===== src/rtl/uio_arb_pkg.sv =====
// Shared encodings for the uio pad-bus arbiter: FSM states, transfer direction, pad enable.
package uio_arb_pkg;

  typedef logic [1:0] arb_state_t;

  localparam arb_state_t ST_IDLE = 2'd0;
  localparam arb_state_t ST_XFER = 2'd1;
  localparam arb_state_t ST_TURN = 2'd2;

  localparam logic DIR_IN  = 1'b0;
  localparam logic DIR_OUT = 1'b1;

  localparam logic [7:0] OE_ALL = 8'hFF;

endpackage


===== src/rtl/uio_bus_arbiter_if.sv =====
// Requester-side and pad-side bundle of the uio arbiter; master = requesters/pads, slave = arbiter.
interface uio_bus_arbiter_if #(
  parameter int NREQ = 4
);
  // Handshake: a requester holds req[i] high for its whole burst; a byte moves in any
  // cycle where beat=1, and beat only rises for the requester whose grant bit is set.
  logic [NREQ-1:0]   req;
  logic [NREQ-1:0]   req_dir;
  logic [8*NREQ-1:0] req_wdata;
  logic [NREQ-1:0]   grant;
  logic              beat;
  logic [7:0]        rd_data;
  logic              rd_valid;
  logic              busy;
  logic [7:0]        uio_in;
  logic [7:0]        uio_out;
  logic [7:0]        uio_oe;

  modport master (
    output req, req_dir, req_wdata, uio_in,
    input  grant, beat, rd_data, rd_valid, busy, uio_out, uio_oe
  );

  modport slave (
    input  req, req_dir, req_wdata, uio_in,
    output grant, beat, rd_data, rd_valid, busy, uio_out, uio_oe
  );
endinterface


===== src/rtl/uio_bus_arbiter_rr_pick.sv =====
// Combinational round-robin picker: first set request at or after i_ptr, wrapping modulo NREQ.
module rr_pick #(
  parameter  int NREQ = 4,
  localparam int PW   = $clog2(NREQ)
) (
  input  logic [NREQ-1:0] i_req,
  input  logic [PW-1:0]   i_ptr,
  output logic [NREQ-1:0] o_pick,
  output logic [PW-1:0]   o_idx,
  output logic            o_valid
);

  int j;

  always_comb begin
    o_pick  = '0;
    o_idx   = '0;
    o_valid = 1'b0;
    j       = 0;
    for (int k = 0; k < NREQ; k++) begin
      j = int'(i_ptr) + k;
      if (j >= NREQ) j = j - NREQ;
      if (!o_valid && i_req[j]) begin
        o_valid   = 1'b1;
        o_pick[j] = 1'b1;
        o_idx     = PW'(j);
      end
    end
  end

endmodule


===== src/rtl/uio_bus_arbiter.sv =====
// Round-robin owner of the 8-bit uio pad bus: bounded bursts, latched direction, tri-state turnaround.
module uio_bus_arbiter
  import uio_arb_pkg::*;
#(
  parameter int NREQ      = 4,
  parameter int MAX_BURST = 8,
  parameter int TURN_CYC  = 1
) (
  input  logic                clk,
  input  logic                rst,
  input  logic                ena,
  uio_bus_arbiter_if.slave    bus,
  output arb_state_t          o_dbg_state
);

  localparam int PW = $clog2(NREQ);
  localparam int CW = $clog2(MAX_BURST + 1);
  localparam int TW = $clog2(TURN_CYC + 1);

  arb_state_t      r_state;
  logic [NREQ-1:0] r_grant;
  logic [PW-1:0]   r_idx;
  logic [PW-1:0]   r_ptr;
  logic            r_dir;
  logic [CW-1:0]   r_cnt;
  logic [TW-1:0]   r_tcnt;
  logic [7:0]      r_rd_data;
  logic            r_rd_valid;

  logic [NREQ-1:0] w_pick;
  logic [PW-1:0]   w_pidx;
  logic            w_pvalid;
  logic            w_in_xfer;
  logic            w_req_live;
  logic            w_beat;
  logic            w_last;
  logic            w_leave;
  logic [PW-1:0]   w_next_ptr;
  logic [7:0]      w_wdata;

  rr_pick #(.NREQ(NREQ)) u_pick (
    .i_req   (bus.req),
    .i_ptr   (r_ptr),
    .o_pick  (w_pick),
    .o_idx   (w_pidx),
    .o_valid (w_pvalid)
  );

  assign w_in_xfer  = (r_state == ST_XFER);
  assign w_req_live = |(r_grant & bus.req);
  assign w_beat     = w_in_xfer && w_req_live && ena;
  assign w_last     = w_beat && (r_cnt == CW'(MAX_BURST - 1));
  // Any mix of end conditions funnels into one TURN entry and one pointer step.
  assign w_leave    = !w_req_live || !ena || w_last;
  assign w_next_ptr = (r_idx == PW'(NREQ - 1)) ? '0 : r_idx + 1'b1;

  always_comb begin
    w_wdata = 8'h00;
    for (int i = 0; i < NREQ; i++) begin
      if (r_grant[i]) w_wdata = bus.req_wdata[8*i +: 8];
    end
  end

  always_ff @(posedge clk or posedge rst) begin
    if (rst) begin
      r_state <= ST_IDLE;
      r_grant <= '0;
      r_idx   <= '0;
      r_ptr   <= '0;
      r_dir   <= DIR_IN;
      r_cnt   <= '0;
      r_tcnt  <= '0;
    end else begin
      case (r_state)
        ST_IDLE: begin
          if (ena && w_pvalid) begin
            r_state <= ST_XFER;
            r_grant <= w_pick;
            r_idx   <= w_pidx;
            r_dir   <= bus.req_dir[w_pidx];
            r_cnt   <= '0;
          end
        end
        ST_XFER: begin
          if (w_beat) r_cnt <= r_cnt + 1'b1;
          if (w_leave) begin
            r_state <= ST_TURN;
            r_grant <= '0;
            r_ptr   <= w_next_ptr;
            r_tcnt  <= '0;
          end
        end
        ST_TURN: begin
          if (r_tcnt == TW'(TURN_CYC - 1)) r_state <= ST_IDLE;
          else                             r_tcnt  <= r_tcnt + 1'b1;
        end
        default: begin
          r_state <= ST_IDLE;
          r_grant <= '0;
        end
      endcase
    end
  end

  always_ff @(posedge clk or posedge rst) begin
    if (rst) begin
      r_rd_data  <= 8'h00;
      r_rd_valid <= 1'b0;
    end else begin
      r_rd_valid <= w_beat && (r_dir == DIR_IN);
      if (w_beat && (r_dir == DIR_IN)) r_rd_data <= bus.uio_in;
    end
  end

  // Pads are driven only while a write burst holds the bus; reset clears this without a clock.
  assign bus.uio_oe   = (w_in_xfer && r_dir == DIR_OUT) ? OE_ALL : 8'h00;
  assign bus.uio_out  = (w_in_xfer && r_dir == DIR_OUT) ? w_wdata : 8'h00;
  assign bus.grant    = r_grant;
  assign bus.beat     = w_beat;
  assign bus.rd_data  = r_rd_data;
  assign bus.rd_valid = r_rd_valid;
  assign bus.busy     = (r_state != ST_IDLE);
  assign o_dbg_state  = r_state;

endmodule


===== src/flat_wrapper.sv =====
// flat-port wrapper written by rule: the top's interface ports become plain ports
module uio_bus_arbiter_flat import uio_arb_pkg::*;
#(
  parameter int NREQ      = 4,
  parameter int MAX_BURST = 8,
  parameter int TURN_CYC  = 1
)
  (clk, rst, ena, o_dbg_state, bus_req, bus_req_dir, bus_req_wdata, bus_uio_in, bus_grant, bus_beat, bus_rd_data, bus_rd_valid, bus_busy, bus_uio_out, bus_uio_oe);
  uio_bus_arbiter_if #(.NREQ(NREQ)) bus_i ();
  input  logic clk;
  input  logic rst;
  input  logic ena;
  output arb_state_t o_dbg_state;
  input wire logic [$bits(bus_i.req)-1:0] bus_req;
  input wire logic [$bits(bus_i.req_dir)-1:0] bus_req_dir;
  input wire logic [$bits(bus_i.req_wdata)-1:0] bus_req_wdata;
  input wire logic [$bits(bus_i.uio_in)-1:0] bus_uio_in;
  output wire logic [$bits(bus_i.grant)-1:0] bus_grant;
  output wire logic [$bits(bus_i.beat)-1:0] bus_beat;
  output wire logic [$bits(bus_i.rd_data)-1:0] bus_rd_data;
  output wire logic [$bits(bus_i.rd_valid)-1:0] bus_rd_valid;
  output wire logic [$bits(bus_i.busy)-1:0] bus_busy;
  output wire logic [$bits(bus_i.uio_out)-1:0] bus_uio_out;
  output wire logic [$bits(bus_i.uio_oe)-1:0] bus_uio_oe;
  assign bus_i.req = bus_req;
  assign bus_i.req_dir = bus_req_dir;
  assign bus_i.req_wdata = bus_req_wdata;
  assign bus_i.uio_in = bus_uio_in;
  assign bus_grant = bus_i.grant;
  assign bus_beat = bus_i.beat;
  assign bus_rd_data = bus_i.rd_data;
  assign bus_rd_valid = bus_i.rd_valid;
  assign bus_busy = bus_i.busy;
  assign bus_uio_out = bus_i.uio_out;
  assign bus_uio_oe = bus_i.uio_oe;
  uio_bus_arbiter #(.NREQ(NREQ), .MAX_BURST(MAX_BURST), .TURN_CYC(TURN_CYC)) u_core (.clk(clk), .rst(rst), .ena(ena), .bus(bus_i), .o_dbg_state(o_dbg_state));
endmodule

===== config.mk =====
export PLATFORM = ihp-sg13g2
export DESIGN_NAME = uio_bus_arbiter_flat
export DESIGN_NICKNAME = d
export VERILOG_FILES = /design/src/rtl/uio_arb_pkg.sv /design/src/rtl/uio_bus_arbiter_if.sv /design/src/rtl/uio_bus_arbiter_rr_pick.sv /design/src/rtl/uio_bus_arbiter.sv /design/src/flat_wrapper.sv
export SDC_FILE = /design/constraint.sdc
export NUM_CORES = 1
export LEC_CHECK = 0
export BUFFER_PORTS_ARGS = -buffer_cell sg13g2_buf_2
export CAP_MARGIN = 20
export CORE_UTILIZATION = 53
export CTS_BUF_LIST = sg13g2_buf_2 sg13g2_buf_4 sg13g2_buf_8
export DETAILED_ROUTE_END_ITERATION = 6
export HOLD_SLACK_MARGIN = 0.03
export PLACE_DENSITY = 0.95
export RECOVER_POWER = 25
export SLEW_MARGIN = 20
export SYNTH_ARGS = -nofsm -noshare
export SYNTH_HDL_FRONTEND = slang
export SYNTH_HIERARCHICAL = 1
export SYNTH_SLANG_ARGS = --single-unit

===== constraint.sdc =====
create_clock -name clk -period 3 [get_ports clk]
set_input_delay 0.45 -clock clk [delete_from_list [all_inputs] [get_ports clk]]
set_output_delay 0.45 -clock clk [all_outputs]
set_load 0.1 [all_outputs]

Yosys cells after proc, flatten, opt, wreduce, memory -nomap -nowiden
Index checks and enable logic that the tools add are counted.
{ "word_totals": {"register_bits": 25, "inputBits": 51, "output_inout_bits": 33} }
{ "classes": {"add_sub_neg": 10, "order_cmp": 13, "eq_ne": 8, "mux": 58, "bitwise_logic": 6, "n_reduce_logical": 31} }
{ "op_table": {"columns": ["op", "count"], "rows": [
  ["32-bit by 1-bit greater-or-equal comparator with 1-bit output (second input constant)", 4],
  ["32-bit by 4-bit < comparator with 1-bit output (second input constant)", 4],
  ["32-bit 2-to-1 mux", 4],
  ["8-bit 2-to-1 mux", 6],
  ["4-bit 2-to-1 mux", 8],
  ["1-bit 2-to-1 mux", 19],
  ["2-bit 2-to-1 mux", 8],
  ["1-bit logical AND", 13],
  ["4-bit bitwise OR", 3],
  ["4-bit case mux with 3 select lines", 1],
  ["3-bit by 3-bit subtractor with 4-bit output (second input constant)", 3],
  ["1-bit binary-select mux with 2-bit select", 5],
  ["3-bit greater-or-equal comparator (second input constant)", 3],
  ["3-bit AND reduction", 3],
  ["1-bit demux with 2-bit select", 4],
  ["4-bit case mux with 2 select lines", 1],
  ["2-bit by 2-bit adder with 3-bit output (second input constant)", 2],
  ["2-bit inequality test (second input constant)", 3],
  ["2-bit case mux with 3 select lines", 1],
  ["2-bit AND reduction", 3],
  ["2-bit nonzero test", 3],
  ["1-bit zero test", 5],
  ["4-bit by 1-bit adder with 4-bit output (second input constant)", 1],
  ["4-bit AND", 1],
  ["other kinds (15)", 18]
]} }

Logic depth before layout (Yosys ltp)
Gate-level depths: netlist of run 1.
{ "depth": {"ltp_word": 18, "ltp_mapped": 7} }

Hierarchy
Netlist of run 1, hierarchy kept.
{ "modules_own_cells": {"columns": ["mod", "instances", "cells_per_inst", "area_each_um2", "seq_area_each_um2"], "rows": [
  ["uio_bus_arbiter", 1, 146, 2578.2, 1175.7],
  ["rr_pick", 1, 32, 312.1, 0.0]
]} }

Least setup slack after synthesis of run 1
OpenSTA, ideal clock, no wires.
{ "synth_timing": {"path_kind": "register -> output", "from": "reg u_core.r_state[0], in the netlist u_core/o_dbg_state[0]", "to": "out bus_uio_oe[1]", "arrival_time_ps": 1836, "t_required_ps": 2550, "setup_slack_ps": 714, "stages_incl_launch_ff": 6, "n_path_buf": 2, "cell_sequence": "dfrbpq_1 > buf_2 > nor2b_2 > nand2_1 > inv_1 > buf_1"} }
{ "synth_between": {"elab_chain_len": 3} }
{ "synth_lines": {"columns": ["element", "line_no", "rtl"], "rows": [
  ["from (decl)", "uio_bus_arbiter.sv:20", "arb_state_t r_state;"],
  ["from (signal assigned)", "uio_bus_arbiter.sv:66", "r_state <= ST_IDLE;"],
  ["from (signal assigned)", "uio_bus_arbiter.sv:77", "r_state <= ST_XFER;"],
  ["from (signal assigned)", "uio_bus_arbiter.sv:87", "r_state <= ST_TURN;"],
  ["2-bit by 1-bit == test with 1-bit output", "uio_bus_arbiter.sv:49", "assign w_in_xfer = (r_state == ST_XFER);"],
  ["1-bit logical AND", "uio_bus_arbiter.sv:116", "assign bus.uio_oe = (w_in_xfer && r_dir == DIR_OUT) ? OE_ALL : 8'h00;"],
  ["8-bit 2-to-1 mux", "uio_bus_arbiter.sv:116", null],
  ["to (decl)", "flat_wrapper.sv:24", "output wire logic [$bits(bus_i.uio_oe)-1:0] bus_uio_oe;"]
]} }
Every way passes these cells.

Final worst setup path of run 1
{ "layout_timing": {"from": "reg u_core.r_grant[1], in the netlist u_core/bus.grant[1]", "to": "out bus_uio_out[5]"} }
{ "layout_between": {"elab_chain_len": 4} }
{ "layout_lines": {"columns": ["element", "line_no", "rtl"], "rows": [
  ["from (decl)", "uio_bus_arbiter.sv:21", "logic [NREQ-1:0] r_grant;"],
  ["from (signal assigned)", "uio_bus_arbiter.sv:78", "r_grant <= w_pick;"],
  ["8-bit 2-to-1 mux (3 in a row)", "uio_bus_arbiter.sv:60", "if (r_grant[i]) w_wdata = bus.req_wdata[8*i +: 8];"],
  ["8-bit 2-to-1 mux", "uio_bus_arbiter.sv:117", "assign bus.uio_out = (w_in_xfer && r_dir == DIR_OUT) ? w_wdata : 8'h00;"],
  ["to (decl)", "flat_wrapper.sv:23", "output wire logic [$bits(bus_i.uio_out)-1:0] bus_uio_out;"]
]} }
Every way passes these cells.

==> results.txt, run 1 <==
Status: completed
Pins Over Slew Limit: 0
Crit end category: output pin
Total clock buffers created by CTS: 5
I/O Buffers: 83
Worst-Margin Slew: 317.6 ps
Worst min-delay path class: reg2reg
Pwr Density: 496.9 nW/µm²
Area of the mapped netlist: 2890 µm²
Final ANT Viol Nets: 0
Share of Yosys cell area claimed by the top area cell type: 40.68%
Max IR drop VDD: 2.896 mV
Pins over their fanout limit: 0
Syn Inst Count: 178
Metal3 usage in global routing: 10.17%
Die H: 108.8 µm
Root Driver: buf_4
Fin nets: 317
Routed WL: 6757 µm
Synth cell count leaders: dfrbpq_1 (24), mux2_1 (17), nor2b_1 (16)
Hold Buf Count CTS: 0
Initial DRC count: 94
First-pass GRT wire length: 10,510 µm
Netlist cell types: 31
CTS resizes: 0
Fmax: 0.5544 GHz
Fillers: 271
GRT Metal2 Usage: 22.23%
R2R setup slack: 1610 ps
Setup TNS: 0 ps
RSZ-0062 raised after global routing: false
# H-tree levels: 2
Die Area: 11,850 µm²
Setup bufs post-CTS: 0
Global routing usage on Metal4: 0%
Fin crit share: 60.12%
Hold depth: 1
Cell taking the most area after synthesis: dfrbpq_1
Vias in the first global route: 1,523
Most frequent cell after synthesis: dfrbpq_1
Top_reg_cell synth: dfrbpq_1
Largest cells by area after synthesis: dfrbpq_1 (41%), mux2_1 (11%), a221oi_1 (6.0%)
Final GP Congestion: 0.5747
P_leak: 121.9 nW
Setup Crit Path Kind: reg2out
Antenna cells: 0
GRT Util Overall: 7.682%
WP data arrival: 1350 ps
Drt drc: 0
Avg Cell Area, Syn: 16.24 µm²
R2R depth: 6
Initial antenna violation count: 0
Drt wl/cell: 25.59 µm
Worst clock skew: 6.073 ps
CTS tree: built
Final Hold Fails: 0
Place WS: 1307 ps
Critical Path RT: 2550 ps
Std cell rows: 19
TritonRoute pass-1 iters: 4
Via density: 5.879
Clock-pin slew on the worst setup and hold paths: 40 ps
Hpwl dp: 5632 µm
Share of layout cells above drive strength 1: 35.98%
Core area: 5274 µm²
Hold Path End: u_core/bus.rd_data[5]
Reg2Reg Launch Point: u_core/bus.grant[1]
Worst Slack Setup Final: 1196 ps
Clock Sinks: 24
Worst-Skew Late Latency: 180 ps
Count of warnings emitted by yosys: 5
Clock Path Buffers: 2
Overflow after GRT: 0
Syn_nets: 229
Worst R2R End: u_core/bus.rd_data[7]
Slew margin rel.: 87.33%
Die Width: 108.8 µm
Largest net degree at the start of global routing: 9
Total number of vias: 1,552
Hold WS: 318.7 ps
Setup violators final: 0
Number of register bits inferred by synthesis: 24
Initial Utilization: 54.80%
Hold_sp: u_core/bus.rd_data[5]
Utilization after layout: 69.07%
IO Count: 84
CP max FO: 8
Total power: 0.001811 W
N_taps: 0
Worst setup SP type: register
Sequential cell area fraction in the yosys report: 40.68%
Grt peak-use layer: Metal2
Max-Cap Viols: 0
Area Growth Syn to Fin: 26.05%
Fin crit period: 1804 ps
[how the worst max path moves through the flow]
stage | from | to | cells past startpoint
floorplan | u_core/o_dbg_state[0] | bus_uio_oe[1] | 5
global placement | bus_req[2] | bus_beat | 6
detailed placement | bus_req[2] | bus_beat | 6
CTS | u_core/bus.grant[1] | bus_uio_out[5] | 6
global route | u_core/bus.grant[1] | bus_uio_out[5] | 6
finish | u_core/bus.grant[1] | bus_uio_out[5] | 6
[sequential cells by signal (all words and copies together) (netlist names)]
| name | cells |
|---|---|
| u_core/bus.grant | 4 |
| u_core/bus.rd_data | 8 |
| u_core/bus.rd_valid | 1 |
| u_core/o_dbg_state | 2 |
| u_core/r_cnt | 4 |
| u_core/r_dir | 1 |
| u_core/r_idx | 2 |
| u_core/r_ptr | 2 |
[per-stage QoR]
step	area, µm²	cells
after global placement	3571	259
after detailed placement	3571	259
after CTS	3643	264
after floorplan	2890	178
after global routing	3643	264
final	3643	264
[cell type report]
type                            instances  area, µm²  area share (%)
Multi-Input combinational cell        127       1475           40.49
Sequential cell                        24       1176           32.27
Timing Repair Buffer                   97      854.6           23.46
Clock buffer                            5      72.58           1.992
Inverter                               11      65.32           1.793
[kinds of logic after synthesis]
group | share of synthesized area [%]
simple gates | 20.59
compound gates | 17.95
buf+inv | 8.286
flops | 40.68
mux | 11.99
xor+xnor | 0.5022
[routing by layer]
metal	vias to the layer above	part of all wire, %	routed length (µm)
Metal4	0	2.4	162
Metal5	-	0	0
Metal1	823	-	-
Metal2	696	59	3988
Metal3	33	39	2606
[critical path: stages (launching register included)]
cell	delay [ps]
dfrbpq_1	230
buf_1	170
nor2b_2	180
a221oi_1	120
or3_1	170
a21oi_1	70
buf_2	230
[power by group]
group	switching (W)	total, W	internal [W]
combinational	0.000705	0.00102	0.000313
sequential	0.0000726	0.000669	0.000596
clock	0.0000624	0.000124	0.0000614
total	0.000840	0.00181	0.000971
[placed cells by master (no fill, tap or decap), drive strengths merged, types with 8 or more instances in the layout]
cell	instances
or3	8
dfrbpq	24
inv	11
mux2	17
a221oi	12
nor2b	18
buf	102
a21oi	16
nand2	11
o21ai	9
(Power assumes the default switching activity.)
==> run 2: changes to the inputs <==
ABC_AREA = 1   (was not set)
CORE_UTILIZATION = 47   (was 53)
PLACE_DENSITY = 0.9   (was 0.95)
clock period = 1.6 ns   (was 3 ns; I/O delays follow)
==> results.txt, run 2 <==
Worst-Margin Slew: 224.3 ps
Sw Ratio: 51.64%
Setup Crit Path Kind: reg2reg
Share of power burned in registers: 31.8%
Share of Yosys cell area claimed by the top area cell type: 35.22%
Die H: 119.3 µm
WP data arrival: 1570 ps
Core area: 6668 µm²
TritonRoute pass-1 iters: 4
Commonest non-fill, non-tap cells in the layout: nand2_1 (86), buf_2 (80), inv_1 (31), buf_1 (26), a21oi_1 (25)
Number of register bits inferred by synthesis: 24
# H-tree levels: 2
Syn Inst Count: 284
Routed WL: 7939 µm
Pins over their fanout limit: 0
Worst-Skew Late Latency: 190 ps
Critical Path RT: 1670 ps
Metal4 wire length: 232 µm
Final Hold Fails: 0
Antenna cells: 0
Crit end category: register
Most frequent cell after synthesis: nand2_1
Sequential cell area fraction in the yosys report: 35.22%
Avg Cell Area, Syn: 11.76 µm²
Post-DP Area: 4099 µm²
IO Count: 84
Utilization after layout: 64.68%
Root Driver: buf_4
Worst setup SP type: register
GRT Util Overall: 7.279%
Worst min-delay path class: in2reg
Pins Over Slew Limit: 0
Fin crit share: 93.32%
Initial DRC count: 122
Fmax: 0.6697 GHz
Fin crit period: 1493 ps
DR WL Metal3: 3572 µm
Setup TNS: 0 ps
Setup violators final: 0
Net switching power: 0.002120 W
CTS tree: built
Clock Path Buffers: 2
Number of flip-flops in the largest register: 8
Overflow after GRT: 0
Pint: 0.001985 W
Via density: 5.328
Die Width: 119.3 µm
Combinational share of power: 62.0%
Status: completed
Std cell rows: 21
Max-Cap Viols: 0
Slew margin rel.: 91.05%
Die Area: 14,230 µm²
Vias in the first global route: 1,965
First-pass GRT wire length: 11,890 µm
Count of warnings emitted by yosys: 5
Metal2 Routed Length: 4133 µm
Place WS: 65.68 ps
Total clock buffers created by CTS: 5
Final ANT Viol Nets: 0
Final GP Congestion: 0.5064
Worst clock skew: 6.221 ps
P_leak: 176.0 nW
Final Cell Area: 4313 µm²
Area of the mapped netlist: 3338 µm²
Synth cell count leaders: nand2_1 (87), a21oi_1 (33), inv_1 (33)
Share of layout cells above drive strength 1: 32.56%
Initial antenna violation count: 0
Pwr Density: 951.8 nW/µm²
Initial Utilization: 50.07%
Area Growth Syn to Fin: 29.18%
Netlist cell types: 22
Worst Slack Setup Final: 106.9 ps
CP max FO: 8
Total number of vias: 2,062
Largest net degree at the start of global routing: 9
Clock-pin slew on the worst setup and hold paths: 50 ps
Commonest non-fill, non-tap cell in the layout: nand2_1
Drt drc: 0
Uppermost layer routed: Metal4
Clock power frac: 6.3%
Max IR drop VDD: 8.802 mV
Top_reg_cell synth: dfrbpq_1
Largest cells by area after synthesis: dfrbpq_1 (35%), nand2_1 (19%), a21oi_1 (9.0%)
Fin nets: 438
N_taps: 0
Clock Sinks: 24
I/O Buffers: 83
Hpwl dp: 6638 µm
Cell taking the most area after synthesis: dfrbpq_1
Drt wl/cell: 20.51 µm
Syn_nets: 335
## run 2: changes by cell type after synthesis, sizes merged, moves of 3 or more
cell | previous run | this run
or2 | 3 | 0
or3 | 8 | 0
o21ai | 9 | 24
a21oi | 16 | 34
nand2 | 11 | 96
nor2b | 18 | 6
a21o | 7 | 0
a221oi | 12 | 0
nand3 | 2 | 15
mux2 | 17 | 0
inv | 11 | 34
nor2 | 7 | 27
nand3b | 4 | 1
## run 2: kinds of logic after synthesis
logic type | Yosys count | share of synthesized area, %
buffers and inverters | 49 | 11.85
DFF | 24 | 35.22
AOI/OAI and AO/OA | 58 | 15.92
and+or+nand+nor | 150 | 35.71
xor gates and xnor gates | 3 | 1.304
## run 2: what timing repair did
action	in CTS	in global routing
setup buffers	0	7
gates resized for setup	0	15
hold buffers	0	0
setup endpoints to repair	0	17
## run 2: area by class of cell
| type | instances | area, µm² |
|---|---|---|
| timing repair buffer | 111 | 1007 |
| sequential | 24 | 1181 |
| inverter | 34 | 201.4 |
| clock buffer | 7 | 90.72 |
| fill | 348 | 2355 |
| multi-input combinational | 211 | 1833 |
## run 2: worst paths after layout
path / start / endpoint / slack, ps / depth (start not counted)
max: u_core/r_ptr[0] / u_core/bus.grant[2] / 110 / 16
min: bus_uio_in[0] / u_core/bus.rd_data[0] / 210 / 3
max reg2reg: u_core/r_ptr[0] / u_core/bus.grant[2] / 110 / 16
min reg2reg: u_core/bus.rd_data[5] / u_core/bus.rd_data[5] / 300 / 2
max in group asynchronous: rst / u_core/bus.rd_data[5] / 910 / 3
min in group asynchronous: rst / u_core/bus.rd_data[1] / 390 / 2
## run 2: per-layer routing
metal | GRT usage, % | up-vias
Metal5 | 0 | -
Metal3 | 11.69 | 64
Metal2 | 18.18 | 882
Metal4 | 0 | 0
Metal1 | - | 1116
## run 2: stage by stage
stage / total power (W) / std cells / hold WS [ps]
floorplan: 0.003270 / 284 / 280.3
global placement: 0.003659 / 373 / 284.9
detailed placement: 0.003719 / 373 / 289.4
CTS: 0.003979 / 380 / 205.7
global route: 0.004370 / 387 / 206.5
finish: 0.004105 / 387 / 211.2
## run 2: power groups by stage
stage / clock network (W) / registers (W) / logic, W
global placement: 0 / 0.00130 / 0.00236
CTS: 0.000262 / 0.00130 / 0.00242
floorplan: 0 / 0.00184 / 0.00143
finish: 0.000257 / 0.00130 / 0.00254
detailed placement: 0 / 0.00131 / 0.00241
global route: 0.000287 / 0.00133 / 0.00276
## run 2: worst max-delay path: stages, from the launching register on
cell and delay, ps:
dfrbpq_2 210, buf_8 90, inv_8 30, nand2_1 40, nand2_1 110, nand2_2 70
nand3_1 160, buf_1 110, buf_1 60, buf_1 70, buf_1 60, buf_1 70
nor3_1 100, nor2_1 60, nand2_1 40, nand2_1 50, nand2_1 40
==> run 3: changes to the inputs <==
PLACE_DENSITY = 0.88   (was 0.9)
==> results.txt, run 3 (synthesis gave the netlist of run 2 again) <==
Status: completed
Via density: 5.141
P_leak: 178.3 nW
Max stage delay on crit path: 250 ps
Clock power frac: 6.7%
Crit-path cells: inv_2 > nor2_2 > inv_2 > nor2_2 > buf_1 > buf_1 > buf_2
Combinational share of power: 60.4%
Pint: 0.001916 W
Total power: 0.003972 W
Fmax: 0.6647 GHz
Fin crit share: 94.03%
Routed WL: 7439 µm
Final GP Congestion: 0.4858
Register area: 1181 µm²
Setup bufs post-CTS: 0
Number of flip-flops in the largest register: 8
Total clock buffers created by CTS: 5
Hold Buf Count CTS: 0
Final ANT Viol Nets: 0
Multi-input gate area: 1818 µm²
Pins over their fanout limit: 0
Worst min-delay path class: in2reg
IO Count: 84
Sw Ratio: 51.75%
RSZ-0062 raised after global routing: true
Antenna cells: 0
Fin nets: 428
R2R setup slack: 160 ps
Initial antenna violation count: 0
Worst clock skew: 6.140 ps
Drt wl/cell: 19.73 µm
Clock-pin slew on the worst setup and hold paths: 50 ps
Clock Sinks: 24
Overflow after GRT: 0
N_taps: 0
First-pass GRT wire length: 11,410 µm
Hpwl dp: 6502 µm
Root Driver: buf_4
Fillers: 378
CTS tree: built
Total number of vias: 1,938
Setup violators final: 0
Pins Over Slew Limit: 0
Share of power burned in registers: 32.9%
CP max FO: 8
Setup Crit Path Kind: reg2out
Clock Path Buffers: 2
Crit end category: output pin
TritonRoute pass-1 iters: 4
Worst-Skew Late Latency: 190 ps
Die Area: 14,230 µm²
WP data arrival: 1260 ps
Initial DRC count: 85
I/O Buffers: 83
Critical Path RT: 1360 ps
Pwr Density: 947.2 nW/µm²
Slew margin rel.: 91.00%
Worst setup SP type: register
Vias in the first global route: 1,856
GRT Util Overall: 7.033%
Drt drc: 0
Commonest non-fill, non-tap cells in the layout: nand2_1 (87), buf_2 (86), inv_1 (31), a21oi_1 (25), o21ai_1 (24)
Post-DP Area: 4093 µm²
Max-Cap Viols: 0
Net switching power: 0.002056 W
Std cell rows: 21
Initial Utilization: 50.07%
Buf/Inv on CP: 5
Max IR drop VDD: 16.33 mV
Fin crit period: 1505 ps
# H-tree levels: 2
Area Growth Syn to Fin: 25.60%
Commonest non-fill, non-tap cell in the layout: nand2_1
Worst-Margin Slew: 225.6 ps
Core area: 6668 µm²
Die H: 119.3 µm
Largest net degree at the start of global routing: 9
Share of layout cells above drive strength 1: 32.63%
Slowest CP cell: buf_2
Final Cell Area: 4193 µm²
Final Hold Fails: 0
Utilization after layout: 62.88%
Die Width: 119.3 µm
Top delay family on crit path: buffers and inverters
run 3: changes by cell type in the layout (fill, tap and decap cells not counted), sizes merged:
cell  before  now
buf      118  108
run 3: final timing paths:
| check | depth (start not counted) | from | endpoint |
|---|---|---|---|
| worst max register to register | 15 | u_core/r_ptr[0] | u_core/r_dir |
| max in group asynchronous | 3 | rst | u_core/bus.grant[0] |
| worst min register to register | 2 | u_core/bus.rd_data[1] | u_core/bus.rd_data[1] |
| min in group asynchronous | 2 | rst | u_core/r_idx[0] |
| worst min-delay path | 3 | bus_uio_in[1] | u_core/bus.rd_data[1] |
| worst max-delay path | 7 | u_core/o_dbg_state[0] | bus_uio_oe[2] |
run 3: cell type report:
cell class	count	share of cell area, %
Clock buffer	7	2.164
Inverter	34	4.803
Multi-Input combinational cell	211	43.36
Sequential cell	24	28.17
Timing Repair Buffer	101	21.51
run 3: timing repair:
item / CTS / global route
gates resized for setup: 0 / 3
setup endpoints to repair: 0 / 15
hold endpoints to repair: 0 / 0
run 3: stage by stage:
step / instances / worst slack, ps / TNS (ps) / hold slack (ps)
2_1_floorplan: 284 / -154.6 / -1887 / 280.3
3_3_place_gp: 370 / 179.0 / 0 / 285.2
3_5_place_dp: 370 / 72.29 / 0 / 288.7
4_1_cts: 377 / 58.11 / 0 / 202.1
5_1_grt: 377 / -39.58 / -300.7 / 203.3
6_report: 377 / 95.49 / 0 / 203.5
run 3: power by group through the flow:
stage,Combinational (W),Sequential [W],Clock (W)
2_1_floorplan,0.00143,0.00184,0
3_3_place_gp,0.00236,0.00131,0
3_5_place_dp,0.00239,0.00132,0
4_1_cts,0.00240,0.00131,0.000268
5_1_grt,0.00259,0.00134,0.000287
6_report,0.00240,0.00131,0.000266
run 3: per-layer routing:
| layer | up-vias | routed length [µm] | track usage [%] |
|---|---|---|---|
| Metal2 | 812 | 3885 | 17.64 |
| Metal4 | 0 | 118 | 0 |
| Metal3 | 31 | 3436 | 11.23 |
| Metal5 | - | 0 | 0 |
| Metal1 | 1095 | - | - |
run 3: worst register-to-register path, delay by kind of cell (launching register included):
| kind | cells | stage delay [ps] |
|---|---|---|
| flip-flops | 1 | 220 |
| buffers and inverters | 3 | 200 |
| AO/OA/AOI/OAI | 5 | 310 |
| AND/OR/NAND/NOR | 7 | 590 |
